--- config.mk ---
export PLATFORM = asap7
export DESIGN_NAME = ifetch_queue
export DESIGN_NICKNAME = d
export VERILOG_FILES = /design/src/rtl/ifq_pkg.sv /design/src/rtl/ifq_fifo.sv /design/src/rtl/ifetch_queue.sv
export SDC_FILE = /design/constraint.sdc
export NUM_CORES = 1
export LEC_CHECK = 0
export BUFFER_PORTS_ARGS = -buffer_cell BUFx3_ASAP7_75t_R
export CAP_MARGIN = 25
export CORE_UTILIZATION = 45
export CORNER = WC
export DETAILED_ROUTE_END_ITERATION = 7
export PLACE_DENSITY = 0.62
export SYNTH_ARGS = -nofsm -noshare
export SYNTH_HDL_FRONTEND = slang
export SYNTH_HIERARCHICAL = 1
export SYNTH_MINIMUM_KEEP_SIZE = 0
export SYNTH_SLANG_ARGS = --single-unit
--- constraint.sdc ---
# times in ps, capacitances in fF
create_clock -name clk -period 784 [get_ports clk]
set_input_delay 78.4 -clock clk [delete_from_list [all_inputs] [get_ports clk]]
set_output_delay 78.4 -clock clk [all_outputs]
set_load 5 [all_outputs]
--- src/rtl/ifq_pkg.sv ---
// Shared types and sizing helpers for the instruction-fetch queue.
package ifq_pkg;

    typedef struct packed {
        logic [31:0] pc;
        logic [31:0] instr;
    } ifq_entry_t;

    localparam logic [31:0] DEFAULT_RESET_PC = 32'h0000_0000;

    // Count width able to hold the value depth itself (0..depth).
    function automatic int cnt_width(input int depth);
        return $clog2(depth) + 1;
    endfunction

endpackage

--- src/rtl/ifq_fifo.sv ---
// Generic synchronous FIFO with push/pop/clear, full/empty and occupancy count.
module ifq_fifo
    import ifq_pkg::*;
#(
    parameter int WIDTH = 64,
    parameter int DEPTH = 4
) (
    input  logic                     clk,
    input  logic                     rst,
    input  logic                     clear,
    input  logic                     push,
    input  logic [WIDTH-1:0]         push_data,
    input  logic                     pop,
    output logic [WIDTH-1:0]         head,
    output logic                     full,
    output logic                     empty,
    output logic [$clog2(DEPTH):0]   count
);

    localparam int AW = (DEPTH > 1) ? $clog2(DEPTH) : 1;
    localparam int CW = cnt_width(DEPTH);

    logic [WIDTH-1:0] mem [DEPTH];
    logic [AW-1:0]    wr_ptr, rd_ptr;
    logic             do_push, do_pop;

    // Pointers wrap explicitly so non-power-of-two depths also work.
    function automatic logic [AW-1:0] nxt(input logic [AW-1:0] p);
        return (p == AW'(DEPTH - 1)) ? '0 : p + 1'b1;
    endfunction

    assign empty   = (count == '0);
    assign full    = (count == CW'(DEPTH));
    assign do_pop  = pop && !empty;
    assign do_push = push && (!full || do_pop);
    assign head    = mem[rd_ptr];

    always_ff @(posedge clk) begin
        if (do_push && !rst && !clear)
            mem[wr_ptr] <= push_data;
    end

    always_ff @(posedge clk) begin
        if (rst || clear) begin
            wr_ptr <= '0;
            rd_ptr <= '0;
            count  <= '0;
        end else begin
            if (do_push) wr_ptr <= nxt(wr_ptr);
            if (do_pop)  rd_ptr <= nxt(rd_ptr);
            case ({do_push, do_pop})
                2'b10:   count <= count + 1'b1;
                2'b01:   count <= count - 1'b1;
                default: count <= count;
            endcase
        end
    end

endmodule

--- src/rtl/ifetch_queue.sv ---
// Instruction-fetch front end: sequential fetch, in-order response buffering, redirect/stall handling.
// Optional IFQ_BYPASS_EN: a response arriving at an empty queue is shown to IF/ID in the same cycle.
module ifetch_queue
    import ifq_pkg::*;
#(
    parameter int          DEPTH    = 4,
    parameter int          MAX_OUT  = 4,
    parameter logic [31:0] RESET_PC = DEFAULT_RESET_PC
) (
    input  logic        clk,
    input  logic        rst,
    input  logic        redirect,
    input  logic [31:0] redirect_addr,
    input  logic        stall,
    output logic        imem_req,
    output logic [31:0] imem_addr,
    input  logic        imem_ack,
    input  logic        imem_rvalid,
    input  logic [31:0] imem_rdata,
    output logic        if_valid,
    output logic [31:0] if_instruction,
    output logic [31:0] if_pc_4,
    output logic [3:0]  if_pcHigh4
);

    localparam int CW = cnt_width(DEPTH);
    localparam int OW = cnt_width(MAX_OUT);

    logic [31:0]   fetch_pc;
    logic [OW-1:0] drop_cnt, outstanding;
    logic [CW-1:0] count;
    logic [CW:0]   occupancy;
    logic [31:0]   tag;
    logic          tag_full, tag_empty, data_full, data_empty;
    logic          accept, resp, drop, push, pop, bypass;
    ifq_entry_t    head, push_entry, shown;

    // Buffered plus in-flight words never exceed DEPTH, so the data FIFO cannot overflow.
    assign occupancy = (CW+1)'(count) + (CW+1)'(outstanding);
    assign imem_req  = !rst && !redirect && (occupancy < (CW+1)'(DEPTH)) && !tag_full;
    assign imem_addr = fetch_pc;
    assign accept    = imem_req && imem_ack;

    // Stray responses with nothing outstanding (e.g. across a reset) are ignored.
    assign resp       = imem_rvalid && !tag_empty;
    assign drop       = resp && ((drop_cnt != '0) || redirect);
    assign push_entry = '{pc: tag, instr: imem_rdata};

`ifdef IFQ_BYPASS_EN
    assign bypass = resp && !drop && data_empty && !rst;
`else
    assign bypass = 1'b0;
`endif

    assign push = resp && !drop && !(bypass && !stall);
    assign pop  = !data_empty && !stall;

    assign shown          = bypass ? push_entry : head;
    assign if_valid       = !rst && (!data_empty || bypass);
    assign if_instruction = if_valid ? shown.instr : '0;
    assign if_pc_4        = if_valid ? shown.pc + 32'd4 : '0;
    assign if_pcHigh4     = if_valid ? shown.pc[31:28] : '0;

    always_ff @(posedge clk) begin
        if (rst) begin
            fetch_pc <= RESET_PC;
            drop_cnt <= '0;
        end else if (redirect) begin
            // Every word still in flight after this cycle belongs to the old stream.
            fetch_pc <= redirect_addr;
            drop_cnt <= outstanding - OW'(resp);
        end else begin
            if (accept) fetch_pc <= fetch_pc + 32'd4;
            if (resp && drop_cnt != '0) drop_cnt <= drop_cnt - 1'b1;
        end
    end

    ifq_fifo #(.WIDTH(32), .DEPTH(MAX_OUT)) u_tag_fifo (
        .clk       (clk),
        .rst       (rst),
        .clear     (1'b0),
        .push      (accept),
        .push_data (fetch_pc),
        .pop       (resp),
        .head      (tag),
        .full      (tag_full),
        .empty     (tag_empty),
        .count     (outstanding)
    );

    ifq_fifo #(.WIDTH($bits(ifq_entry_t)), .DEPTH(DEPTH)) u_data_fifo (
        .clk       (clk),
        .rst       (rst),
        .clear     (redirect),
        .push      (push),
        .push_data (push_entry),
        .pop       (pop),
        .head      (head),
        .full      (data_full),
        .empty     (data_empty),
        .count     (count)
    );

    a_no_overflow: assert property (@(posedge clk) disable iff (rst) !(push && data_full));

endmodule

* Word-level counts from Yosys, hierarchy flattened *
Memory sizes are Yosys's and may differ from the RTL's. A register that Yosys moved wholly into a read port is not among the register bits.
Index checks and enable logic that the tools add are counted.

word-level totals
  memories = 2
  bits in writable memories = 384
  flip-flop bits (word level) = 49
  input bits = 70
  logic and storage cells = 91
  output and inout bits = 102

operators by class
  multiplexer cells = 21
  add/subtract/negate cells = 13
  equal/unequal tests = 10
  reductions and logical operators = 36
  $lt $le $gt $ge = 1

memory list
  memory           words  width  read ports  clocked after Yosys merged registers in  wr ports  line            RTL
  u_data_fifo.mem  4      64     1           1                                        1         ifq_fifo.sv:23  logic [WIDTH-1:0] mem [DEPTH];
  u_tag_fifo.mem   4      32     1           1                                        1         ifq_fifo.sv:23

operators with widths
  cell                   number
  $mux 32                4
  $add 32x3->32 const B  2
  $logic_and 1x1->1      17
  $mux 2                 8
  $eq 2x2->1 const B     6
  $pmux 3 s2             2
  $sub 3x1->3 const B    3
  $add 2x1->2 const B    4
  $logic_not 1->1        8
  $reduce_bool 2->1      4
  $add 3x1->3 const B    2
  $eq 3x3->1 const B     2
  $logic_not 3->1        2
  $mux 3                 2
  $add 3x3->4            1
  $eq 2x1->1 const B     2
  $logic_or 1x1->1       4
  $lt 4x3->1 const B     1
  $mux 1                 4
  $mux 4                 1
  $reduce_bool 3->1      1
  $sub 3x1->3            1

* Depth between registers and ports, before layout *
Gate-level depths: netlist of the first run.

  depth in word-level cells = 11
  depth in mapped cells = 14
  gate-level depth less buffers = 9

* Modules after synthesis *
The synthesis of the first run kept the hierarchy.

modules (own cells, without submodules)
  module                   cells each  seq. area each (um^2)  area an instance (um^2)  instances
  ifq_fifo at u_data_fifo  1404        77.274                 184.320                  1
  ifq_fifo at u_tag_fifo   766         39.949                 94.070                   1
  ifetch_queue             460         10.206                 51.482                   1

* Worst setup path before layout of the first run *
Ideal clock, no wire load.

  kind = flip-flop to output port
  from = register with a tool-made name
  to = output port if_pc_4[29]
  data required time = 705.6 ps
  path buffers = 3
  cell stages (with the launch flop) = 12
  setup slack = 64.4 ps
  data arrival time = 641.2 ps
  cells stage by stage = DFFHQNx1 BUFx2 BUFx2 NAND2x1 OA211x2 AO21x1 AND5x2 AND5x1 BUFx2 AND4x1 XOR2x2 AND2x2

RTL lines
  what              line                RTL
  end: declaration  ifetch_queue.sv:22  output logic [31:0] if_pc_4,

==> results of run 1 <==
## what timing repair did
item	CTS	global route
pin swaps	11	16
endpoints found under the setup margin	20	24
resized for setup	51	19
hold buffers	115	8
setup buffers	7	8
endpoints found under the hold margin	154	13
gates cloned	6	1
## power by group through the flow
stage          Combinational [W]  Clock, W  Sequential, W
2_1_floorplan           0.000115         0       0.000575
3_3_place_gp            0.000140         0       0.000576
3_5_place_dp            0.000141         0       0.000577
4_1_cts                 0.000152  0.000403       0.000560
5_1_grt                 0.000162  0.000418       0.000560
6_report                0.000155  0.000399       0.000559
## worst min-delay path, delay by kind of cell
family,cells,cell delay [ps]
buffers and inverters,2,53
AOI/OAI and AO/OA,1,36
## how the worst max path moves through the flow
stage	startpoint	endpoint	slack, ps
floorplan	register	if_pc_4[29]	64
global placement	register	if_pc_4[19]	42
detailed placement	register	if_pc_4[19]	35
CTS	register	if_pc_4[26]	-59
global route	register	if_pc_4[31]	-73
finish	register	if_pc_4[26]	-46
## per-stage QoR
stage,hold WS [ps],cells,total power (W)
floorplan,88.0,2629,0.000690
global placement,96.8,2896,0.000716
detailed placement,96.8,2896,0.000718
CTS,0.0804,3071,0.00111
global route,0.179,3088,0.00114
finish,7.76,3088,0.00111
## per-layer routing
layer  track usage [%]  vias to the layer above
M5                1.24                        0
M2                25.7                    13100
M7                   0                        -
M4                1.63                      118
M6                   0                        0
M1                   -                     9294
M3                20.3                     1163
## registers in the layout, indices dropped and copies added (netlist names), named ones only
name / flops
u_data_fifo/rd_ptr: 2
drop_cnt: 3
u_tag_fifo/mem: 128
u_tag_fifo/wr_ptr: 2
u_data_fifo/count: 3
u_tag_fifo/count: 3
u_tag_fifo/rd_ptr: 2
u_data_fifo/wr_ptr: 2
u_data_fifo/mem: 256
imem_addr: 32
## layout make-up
type / instances / area share, %
clock buffers: 42 / 2.84
clock inverters: 5 / 0.124
inverters: 284 / 3.44
multi-input cells: 1676 / 46.9
flip-flops and latches: 437 / 35.1
well taps: 248 / 1.99
tie cells: 1 / 0.0120
repair buffers: 395 / 9.56
==> qor.txt, run 1 <==
====================================================================================================
WL M4                                                                                         528 µm
Maximum number of buffers from clock root to sink                                                  3
Via count                                                                                      23600
Data required time at the worst endpoint                                                      706 ps
Wire length of the first global-routing pass                                                11400 µm
Clock root buffer                                                                       BUFx8_ASAP7_75t_R
Share of power burned in registers                                                             50.3%
Setup total negative slack                                                                   -700 ps
Start of the worst register-to-register path                                            u_tag_fifo/count[0]
Worst path slowest cell                                                                 DFFHQNx3_ASAP7_75t_R
Fin crit period                                                                               830 ps
Peak VDD IR                                                                                  2170 µV
Net Switching                                                                             0.000267 W
Class of the tightest hold or removal check                                                in -> reg
Post-DR vias/cell                                                                               7.66
Clock Sinks                                                                                      437
Top layer used by detailed routing                                                                M5
Internal reg-to-reg setup slack                                                                71 ps
Part of the power in the clock network                                                         35.8%
Core Region                                                                                  722 µm²
Number of rows in the core area                                                                   99
Starting Density                                                                               45.7%
Data arrival time of the worst path                                                           751 ps
I/O pin count                                                                                    172
Final Hold Violating Endpoints                                                                     0
Startpoint of the tightest hold check path                                              imem_rdata[11]
# Max-Cap Violations                                                                               0
Cell area after placement                                                                    338 µm²
Summed instance area of the synthesized netlist                                              330 µm²
Unrepaired setup endpoints after global routing                                                 true
Sum of buffers and inverters on the critical path                                                  4
Number of antenna cells inserted                                                                   0
Switching part of the total                                                                    24.0%
First-iteration detailed-routing DRC count                                                       521
Leakage Power                                                                                5280 nW
Fraction of power consumed by combinational cells                                              13.9%
Crit path cell chain                                                                    BUFx6f > BUFx6f > NOR2x2 > AO21x1 > AO21x1 > AND5x2 > AND5x2 > BUFx6f > AND5x2 > XOR2x2 > AND2x4 > BUFx6f
Min-Delay Endpoint                                                                      u_data_fifo/mem[1][11]
Capture instance of the worst register-to-register path                                 u_data_fifo/mem[2][3]
Final number of setup-violating endpoints                                                         21
Worst slack, placed                                                                          35.1 ps
Most common cell on crit path                                                           BUFx6f_ASAP7_75t_R
Final design utilization                                                                       50.3%
Maximum clock skew at final layout                                                           17.2 ps
Fill cell count                                                                                 3584
DRC                                                                                                0
Sum of overflow across all layers after global routing                                             0
Final WL                                                                                     7340 µm
Commonest cells after routing, fill and taps aside                                      434 x DFFHQNx1_ASAP7_75t_R, 370 x AO21x1_ASAP7_75t_R, 302 x AOI21x1_ASAP7_75t_R, 281 x INVx1_ASAP7_75t_R, 182 x AO21x2_ASAP7_75t_R
Critical Path Fanout Max                                                                           7
Routed Antenna Nets                                                                                0
Critical path start-end classification                                                    reg -> out
Maximum number of pins on one net before global-route repair                                      68
Total iterations of the first detailed-routing run                                                 6
Delay of the slowest critical-path stage                                                      134 ps
Clock-pin slew reported for the worst setup and hold paths after clock tree synthesis          23 ps
Estimated wirelength of the detail-placed design                                             4730 µm
Final weighted congestion in routability-driven placement                                      0.545
Warnings from Yosys                                                                               34
Area occupied by registers                                                                   128 µm²
Most common cell after layout, fill and taps aside                                      DFFHQNx1_ASAP7_75t_R
Endpoint type of the worst setup path                                                    output port
Via count of the first global-routing pass                                                     21700
Slew headroom                                                                                  17.9%
Highest clock rate                                                                          1210 MHz
Period utilization                                                                              106%
Routed len/inst                                                                              2.38 µm
Post-synthesis average cell area                                                           0.125 µm²
Combined area of the multi-input logic cells                                                 171 µm²
Element type at the critical path start                                                     register
Failing checks                                                                          setup timing
TritonCTS clock tree                                                                            done
Number of H-tree levels                                                                            1
Die outline area                                                                             845 µm²
DIE WIDTH                                                                                    29.1 µm
Outcome                                                                                 finished with violations
Nets in the synthesized netlist                                                                 2699
Depth of the worst register-to-register path                                                       9
M3 WL                                                                                        3520 µm
Cts bufs inserted                                                                                 26
Delay-heaviest family, CP                                                               simple AND/OR/NAND/NOR gates
Final net count                                                                                 2891
Area grow syn2layout                                                                           10.2%
Area of all placed cells without fillers                                                     363 µm²
Global-route usage over all layers                                                             10.1%
Stages on worst setup path                                                                        12
Setup slack of the critical path after layout                                               -45.8 ps
Cells after synthesis                                                                           2629
Power density of the placed cells                                                        3060 mW/mm²
Actual slew at the worst max-slew pin                                                         263 ps
Pint                                                                                      0.000841 W
Port Buffers                                                                                     171
Post-route M2 wirelength                                                                     3160 µm
Worst Hold Depth                                                                                   3
Max-slew violations                                                                                0
Die outline height                                                                           29.1 µm
Proportion of layout cells with a drive suffix above 1                                         33.7%
Worst-Skew Late Latency                                                                       141 ps
====================================================================================================
(Power assumes the default switching activity.)
==> run 2: changes to the inputs <==
CORE_UTILIZATION = 40   (was 45)
PLACE_DENSITY = 0.57   (was 0.62)
==> run 2 against run 1 <==
The flow still finishes with violations (setup timing). Critical endpoint unchanged. Sequential power hardly changed. Design area up 1.0%. Register-to-register slack better by 18 ps. Sequential cell count did not move. Worst setup slack worse by 2.6 ps. Clock power up 11%. Non-clock buffer count decreased by 5. Count of clock-buffer cells in the layout increased by 2. Largest cell class unchanged.
==> qor.txt, run 2 (synthesis gave the netlist of run 1 again) <==
====================================================================================================
Clock Sinks                                                                                      437   unchanged
Failing checks                                                                          setup timing
Post-DR vias/cell                                                                               7.56   -1.2%
Proportion of layout cells with a drive suffix above 1                                         33.7%   +0.048 points
Share of power burned in registers                                                             48.3%   -2.0 points
Critical path start-end classification                                                    reg -> out
Element type at the critical path start                                                     register
Die outline area                                                                             943 µm²   +12%
Max-slew violations                                                                                0   unchanged
Maximum number of buffers from clock root to sink                                                  3   unchanged
Final Instance Count excl. Fillers                                                              3102   +0.45%
Clock-pin slew reported for the worst setup and hold paths after clock tree synthesis          26 ps   +2 ps
Cts bufs inserted                                                                                 27   +3.8%
Final WL                                                                                     7540 µm   +2.7%
Number of rows in the core area                                                                  106   +7.1%
Unrepaired setup endpoints after global routing                                                 true
Outcome                                                                                 finished with violations
Commonest cells after routing, fill and taps aside                                      434 x DFFHQNx1_ASAP7_75t_R, 369 x AO21x1_ASAP7_75t_R, 302 x AOI21x1_ASAP7_75t_R, 281 x INVx1_ASAP7_75t_R, 183 x AO21x2_ASAP7_75t_R
Slew headroom                                                                                  19.6%   +1.7 points
Most common cell after layout, fill and taps aside                                      DFFHQNx1_ASAP7_75t_R
Net Switching                                                                             0.000276 W   +3.3%
Estimated wirelength of the detail-placed design                                             4860 µm   +2.7%
First-iteration detailed-routing DRC count                                                       463   -11%
Final Hold Violating Endpoints                                                                     0   unchanged
Starting Density                                                                               40.2%   -5.5 points
Routed Antenna Nets                                                                                0   unchanged
Class of the tightest hold or removal check                                                in -> reg
Core Region                                                                                  821 µm²   +14%
Worst slack, placed                                                                          36.3 ps   +1.12 ps
Maximum number of pins on one net before global-route repair                                      87   +28%
# Max-Cap Violations                                                                               0   unchanged
Actual slew at the worst max-slew pin                                                         257 ps   -5.36 ps
Internal reg-to-reg setup slack                                                                90 ps   +18 ps
DIE WIDTH                                                                                    30.7 µm   +5.6%
Highest clock rate                                                                          1200 MHz   -0.31%
Endpoint type of the worst setup path                                                    output port
Final design utilization                                                                       44.7%   -5.6 points
Cell area after placement                                                                    339 µm²   +0.14%
DRC                                                                                                0   unchanged
Area of all placed cells without fillers                                                     367 µm²   +1.0%
Setup slack of the critical path after layout                                               -48.3 ps   -2.60 ps
Global-route usage over all layers                                                             9.35%   -0.71 points
Fraction of power consumed by combinational cells                                              13.6%   -0.3 points
Clock root buffer                                                                       BUFx8_ASAP7_75t_R
I/O pin count                                                                                    172   unchanged
Number of H-tree levels                                                                            1   unchanged
Port Buffers                                                                                     171   unchanged
Data required time at the worst endpoint                                                      706 ps   about the same
Switching part of the total                                                                    23.8%   -0.18 points
Sum of overflow across all layers after global routing                                             0   unchanged
Fin crit period                                                                               832 ps   +2.60 ps
Fill cell count                                                                                 4093   +14%
Period utilization                                                                              106%   +0.33 points
Via count                                                                                      23500   -0.80%
Data arrival time of the worst path                                                           754 ps   +3 ps
TritonCTS clock tree                                                                            done
Via count of the first global-routing pass                                                     21300   -1.8%
Pint                                                                                      0.000877 W   +4.3%
Total iterations of the first detailed-routing run                                                 4   -2
Number of antenna cells inserted                                                                   0   unchanged
Worst-Skew Late Latency                                                                       142 ps   about the same
Critical Path Fanout Max                                                                           5   -2
Number of placed instances, taps included                                                       2913   +0.59%
Power density of the placed cells                                                        3160 mW/mm²   +3.0%
Final weighted congestion in routability-driven placement                                      0.553   +1.4%
Area grow syn2layout                                                                           11.3%
Routed len/inst                                                                              2.43 µm   +2.3%
Peak VDD IR                                                                                  1790 µV   -17%
Maximum clock skew at final layout                                                           16.0 ps   -1.23 ps
Die outline height                                                                           30.7 µm   +5.6%
Register with the most flip-flops                                                       u_data_fifo/mem
Final number of setup-violating endpoints                                                         24   +14%
Part of the power in the clock network                                                         38.1%   +2.3 points
Wire length of the first global-routing pass                                                11500 µm   +0.47%
Leakage Power                                                                                5370 nW   +1.8%
Final net count                                                                                 2887   -0.14%
Flip-flop count of the largest register after layout                                             256   unchanged
====================================================================================================
## run 2: changes by cell type in the layout (fill, tap and decap cells not counted), sizes merged
cell     previous run  this run
CKINVDC             0         2
BUF               437       434
INV               289       286
## run 2: worst paths after layout
| check | start | depth (start not counted) | endpoint |
|---|---|---|---|
| worst min register to register | u_data_fifo/rd_ptr[0] | 2 | register |
| worst max register to register | u_tag_fifo/count[0] | 10 | u_tag_fifo/mem[1][26] |
| worst min-delay path | imem_rdata[4] | 3 | u_data_fifo/mem[0][4] |
| worst max-delay path | register | 12 | if_pc_4[26] |
## run 2: what timing repair did
action	4_1_cts	5_1_grt
hold buffers	109	2
pin swaps	24	7
gates cloned	2	3
setup endpoints to repair	42	44
setup buffers	16	9
gates resized for setup	81	33
hold endpoints to repair	154	3
## run 2: stage by stage
stage	hold slack, ps	TNS, ps	power, W
floorplan	88.0	0	0.000690
global placement	96.7	0	0.000718
detailed placement	96.8	0	0.000719
CTS	0.523	-851	0.00116
global route	0.507	-1362	0.00119
finish	7.35	-763	0.00116
## run 2: metal layers
layer / vias up / wire (µm) / track usage, %
M1: 9287 / - / -
M2: 12900 / 3310 / 24.0
M3: 1119 / 3560 / 18.9
M4: 106 / 560 / 1.52
M5: 0 / 106 / 0.958
M6: 0 / 0 / 0
M7: - / 0 / 0
## run 2: layout make-up
cell class                      instances  area (µm²)  area share [%]
Multi-Input combinational cell       1676         171            46.6
Clock buffer                           44        11.8            3.21
Tap cell                              266        7.76            2.11
Timing Repair Buffer                  390        35.4            9.66
Tie cell                                1      0.0437          0.0119
Clock inverter                          4       0.816           0.222
Inverter                              284        12.5            3.40
Sequential cell                       437         128            34.7
## run 2: power by group through the flow
| stage | sequential [W] | clock (W) | combinational (W) |
|---|---|---|---|
| after floorplan | 0.000575 | 0 | 0.000115 |
| after global routing | 0.000560 | 0.000461 | 0.000165 |
| final | 0.000559 | 0.000441 | 0.000158 |
| after detailed placement | 0.000577 | 0 | 0.000142 |
| after global placement | 0.000576 | 0 | 0.000141 |
| after CTS | 0.000559 | 0.000446 | 0.000156 |
## run 2: worst max-delay path: stages (launching register included)
cell	delay [ps]
DFFHQNx3_ASAP7_75t_R	123
BUFx6f_ASAP7_75t_R	40
BUFx6f_ASAP7_75t_R	26
NAND2x1_ASAP7_75t_R	13
OA211x2_ASAP7_75t_R	42
AO21x2_ASAP7_75t_R	33
AND5x2_ASAP7_75t_R	67
AND5x2_ASAP7_75t_R	68
BUFx6f_ASAP7_75t_R	39
AND5x2_ASAP7_75t_R	60
XOR2x2_ASAP7_75t_R	43
AND2x4_ASAP7_75t_R	28
BUFx6f_ASAP7_75t_R	29
==> run 3: changes to the inputs <==
REMOVE_ABC_BUFFERS = 1   (was default)
clock period = 940 ps   (was 784 ps; I/O delays follow)
==> run 3 against run 2 <==
Clock skew up 0.20 ps. Routed wire length is 0.48% lower. Global-route usage hardly changed. Combinational power decreased by 24%. Power shrank 19%. Register-to-register slack gained 110 ps. Critical endpoint is now if_pc_4[28]. The run now ends clean. Final cell count decreased by 4.1%. Clock power shrank 22%. Sequential share of layout area rose by 1.6 points. Worst setup slack better by 73 ps. Design area shrank 4.4%. Sequential cell count stayed put.
==> qor.txt, run 3 (synthesis gave the netlist of run 1 again) <==
====================================================================================================
Cts bufs inserted                                                                                 27   unchanged
Data required time at the worst endpoint                                                      846 ps   +140 ps
Crit path cell chain                                                                    BUFx12f > BUFx6f > NAND2x1 > OA211x2 > AO21x1 > AND5x1 > AND4x2 > AND5x1 > XOR2x2 > AND2x2 > BUFx3
Number of placed instances, taps included                                                       2875   -1.3%
Final weighted congestion in routability-driven placement                                      0.535   -3.3%
Maximum clock skew at final layout                                                           16.2 ps   +0.200 ps
Delay of the slowest critical-path stage                                                      127 ps   +4 ps
Period utilization                                                                             97.4%
Element type at the critical path start                                                     register
Clock-pin slew reported for the worst setup and hold paths after clock tree synthesis          25 ps   about the same
# Max-Cap Violations                                                                               0   unchanged
Wire length of the first global-routing pass                                                11500 µm   about the same
Routed Antenna Nets                                                                                0   unchanged
Outcome                                                                                 finished, final reports clean
Post-DR vias/cell                                                                               7.71   +2.0%
Post-route M2 wirelength                                                                     3180 µm   -3.9%
Worst-Skew Late Latency                                                                       143 ps   about the same
Most common cell on crit path                                                           AND5x1_ASAP7_75t_R
Final WL                                                                                     7500 µm   -0.48%
Flip-flop count of the largest register after layout                                             256   unchanged
Depth of the worst register-to-register path                                                       9   -1
First-iteration detailed-routing DRC count                                                       548   +18%
Worst Hold Depth                                                                                   4   +1
Routed len/inst                                                                              2.52 µm   +3.8%
Class of the tightest hold or removal check                                                in -> reg
DIE WIDTH                                                                                    30.7 µm   unchanged
Data arrival time of the worst path                                                           821 ps   +67 ps
Combined area of the multi-input logic cells                                                 169 µm²   -1.2%
Setup total negative slack                                                                      0 ps   +763 ps
Maximum number of pins on one net before global-route repair                                      70   -20%
Critical Path Fanout Max                                                                          30   +25
Proportion of layout cells with a drive suffix above 1                                         30.1%   -3.6 points
Final net count                                                                                 2759   -4.4%
Clock root buffer                                                                       BUFx8_ASAP7_75t_R
Slew headroom                                                                                  21.9%   +2.3 points
Number of antenna cells inserted                                                                   0   unchanged
Max-slew violations                                                                                0   unchanged
Worst slack, placed                                                                          75.2 ps   +38.9 ps
Via count of the first global-routing pass                                                     21300   -0.24%
Peak VDD IR                                                                                  1430 µV   -20%
Total power of the final layout                                                           0.000933 W   -19%
Clock Sinks                                                                                      437   unchanged
Starting Density                                                                               40.2%   unchanged
Final number of setup-violating endpoints                                                          0   -100%
Maximum number of buffers from clock root to sink                                                  3   unchanged
Most common cell after layout, fill and taps aside                                      DFFHQNx1_ASAP7_75t_R
Port Buffers                                                                                     171   unchanged
Fin crit period                                                                               915 ps
Register with the most flip-flops                                                       u_data_fifo/mem
Die outline height                                                                           30.7 µm   unchanged
Via count                                                                                      23000   -2.2%
I/O pin count                                                                                    172   unchanged
Actual slew at the worst max-slew pin                                                         250 ps   -7.48 ps
Critical path start-end classification                                                    reg -> out
Setup slack of the critical path after layout                                                24.9 ps   +73.2 ps
Cell area after placement                                                                    335 µm²   -1.0%
Worst path slowest cell                                                                 DFFHQNx3_ASAP7_75t_R
Die outline area                                                                             943 µm²   unchanged
Global-route usage over all layers                                                             9.36%   +0.011 points
Highest clock rate                                                                          1090 MHz
Total iterations of the first detailed-routing run                                                 4   unchanged
Estimated wirelength of the detail-placed design                                             4750 µm   -2.1%
Core Region                                                                                  821 µm²   unchanged
Number of rows in the core area                                                                  106   unchanged
WL M4                                                                                         511 µm   -8.8%
Commonest cells after routing, fill and taps aside                                      434 x DFFHQNx1_ASAP7_75t_R, 373 x AO21x1_ASAP7_75t_R, 302 x AOI21x1_ASAP7_75t_R, 279 x INVx1_ASAP7_75t_R, 182 x BUFx3_ASAP7_75t_R
Area occupied by registers                                                                   128 µm²   unchanged
Power density of the placed cells                                                        2660 mW/mm²   -16%
M3 WL                                                                                        3700 µm   +3.8%
Area grow syn2layout                                                                           6.43%
TritonCTS clock tree                                                                            done
Sum of overflow across all layers after global routing                                             0   unchanged
Area of all placed cells without fillers                                                     351 µm²   -4.4%
Endpoint type of the worst setup path                                                    output port
Leakage Power                                                                                4980 nW   -7.4%
Final Hold Violating Endpoints                                                                     0   unchanged
Fill cell count                                                                                 4091   -0.049%
DRC                                                                                                0   unchanged
Number of H-tree levels                                                                            1   unchanged
Final Instance Count excl. Fillers                                                              2975   -4.1%
====================================================================================================
## run 3: path summary, 6_finish.rpt
path	from	to	slack, ps
worst max-delay path	register	if_pc_4[28]	25
worst min-delay path	redirect_addr[29]	imem_addr[29]	7
worst max register to register	u_tag_fifo/count[0]	u_tag_fifo/mem[2][27]	201
worst min register to register	u_tag_fifo/mem[3][1]	u_tag_fifo/mem[3][1]	98
## run 3: worst max-delay path, delay by kind of cell, from the launching register on
family,cells,cell delay [ps]
simple gates,5,275
buf+inv,3,137
flops,1,127
xor+xnor,1,44
compound gates,2,84
## run 3: repair_timing
action                     CTS  global route
pin swaps                    0             1
setup endpoints to repair   16             7
hold buffers                49             0
gates resized for setup      3             4
setup buffers                2             0
hold endpoints to repair   142             0
## run 3: final cells by class
| class | instances | share of cell area (%) |
|---|---|---|
| Inverter | 284 | 3.56 |
| Tie cell | 1 | 0.0125 |
| Multi-Input combinational cell | 1676 | 48.2 |
| Sequential cell | 437 | 36.3 |
| Tap cell | 266 | 2.21 |
| Clock buffer | 43 | 3.04 |
| Clock inverter | 6 | 0.241 |
| Timing Repair Buffer | 262 | 6.45 |
## run 3: per-layer routing
metal / GRT usage, % / up-vias / part of all wire [%]
M5: 0.953 / 0 / 1.5
M2: 22.8 / 12800 / 42
M3: 19.8 / 1030 / 49
M1: - / 9032 / -
M7: 0 / - / 0
M6: 0 / 0 / 0
M4: 1.66 / 97 / 6.8
## run 3: report_power, final
part | internal [W] | switching (W)
Clock | 0.000187 | 0.000159
Combinational | 0.0000608 | 0.0000560
Sequential | 0.000454 | 0.0000117
Total | 0.000701 | 0.000226
## run 3: metrics by stage
step,hold WS [ps],util (%)
after floorplan,85.3,-
after CTS,0.0579,42.7
after global placement,96.7,40.9
after global routing,0.869,42.8
final,7.42,42.8
after detailed placement,96.8,40.9
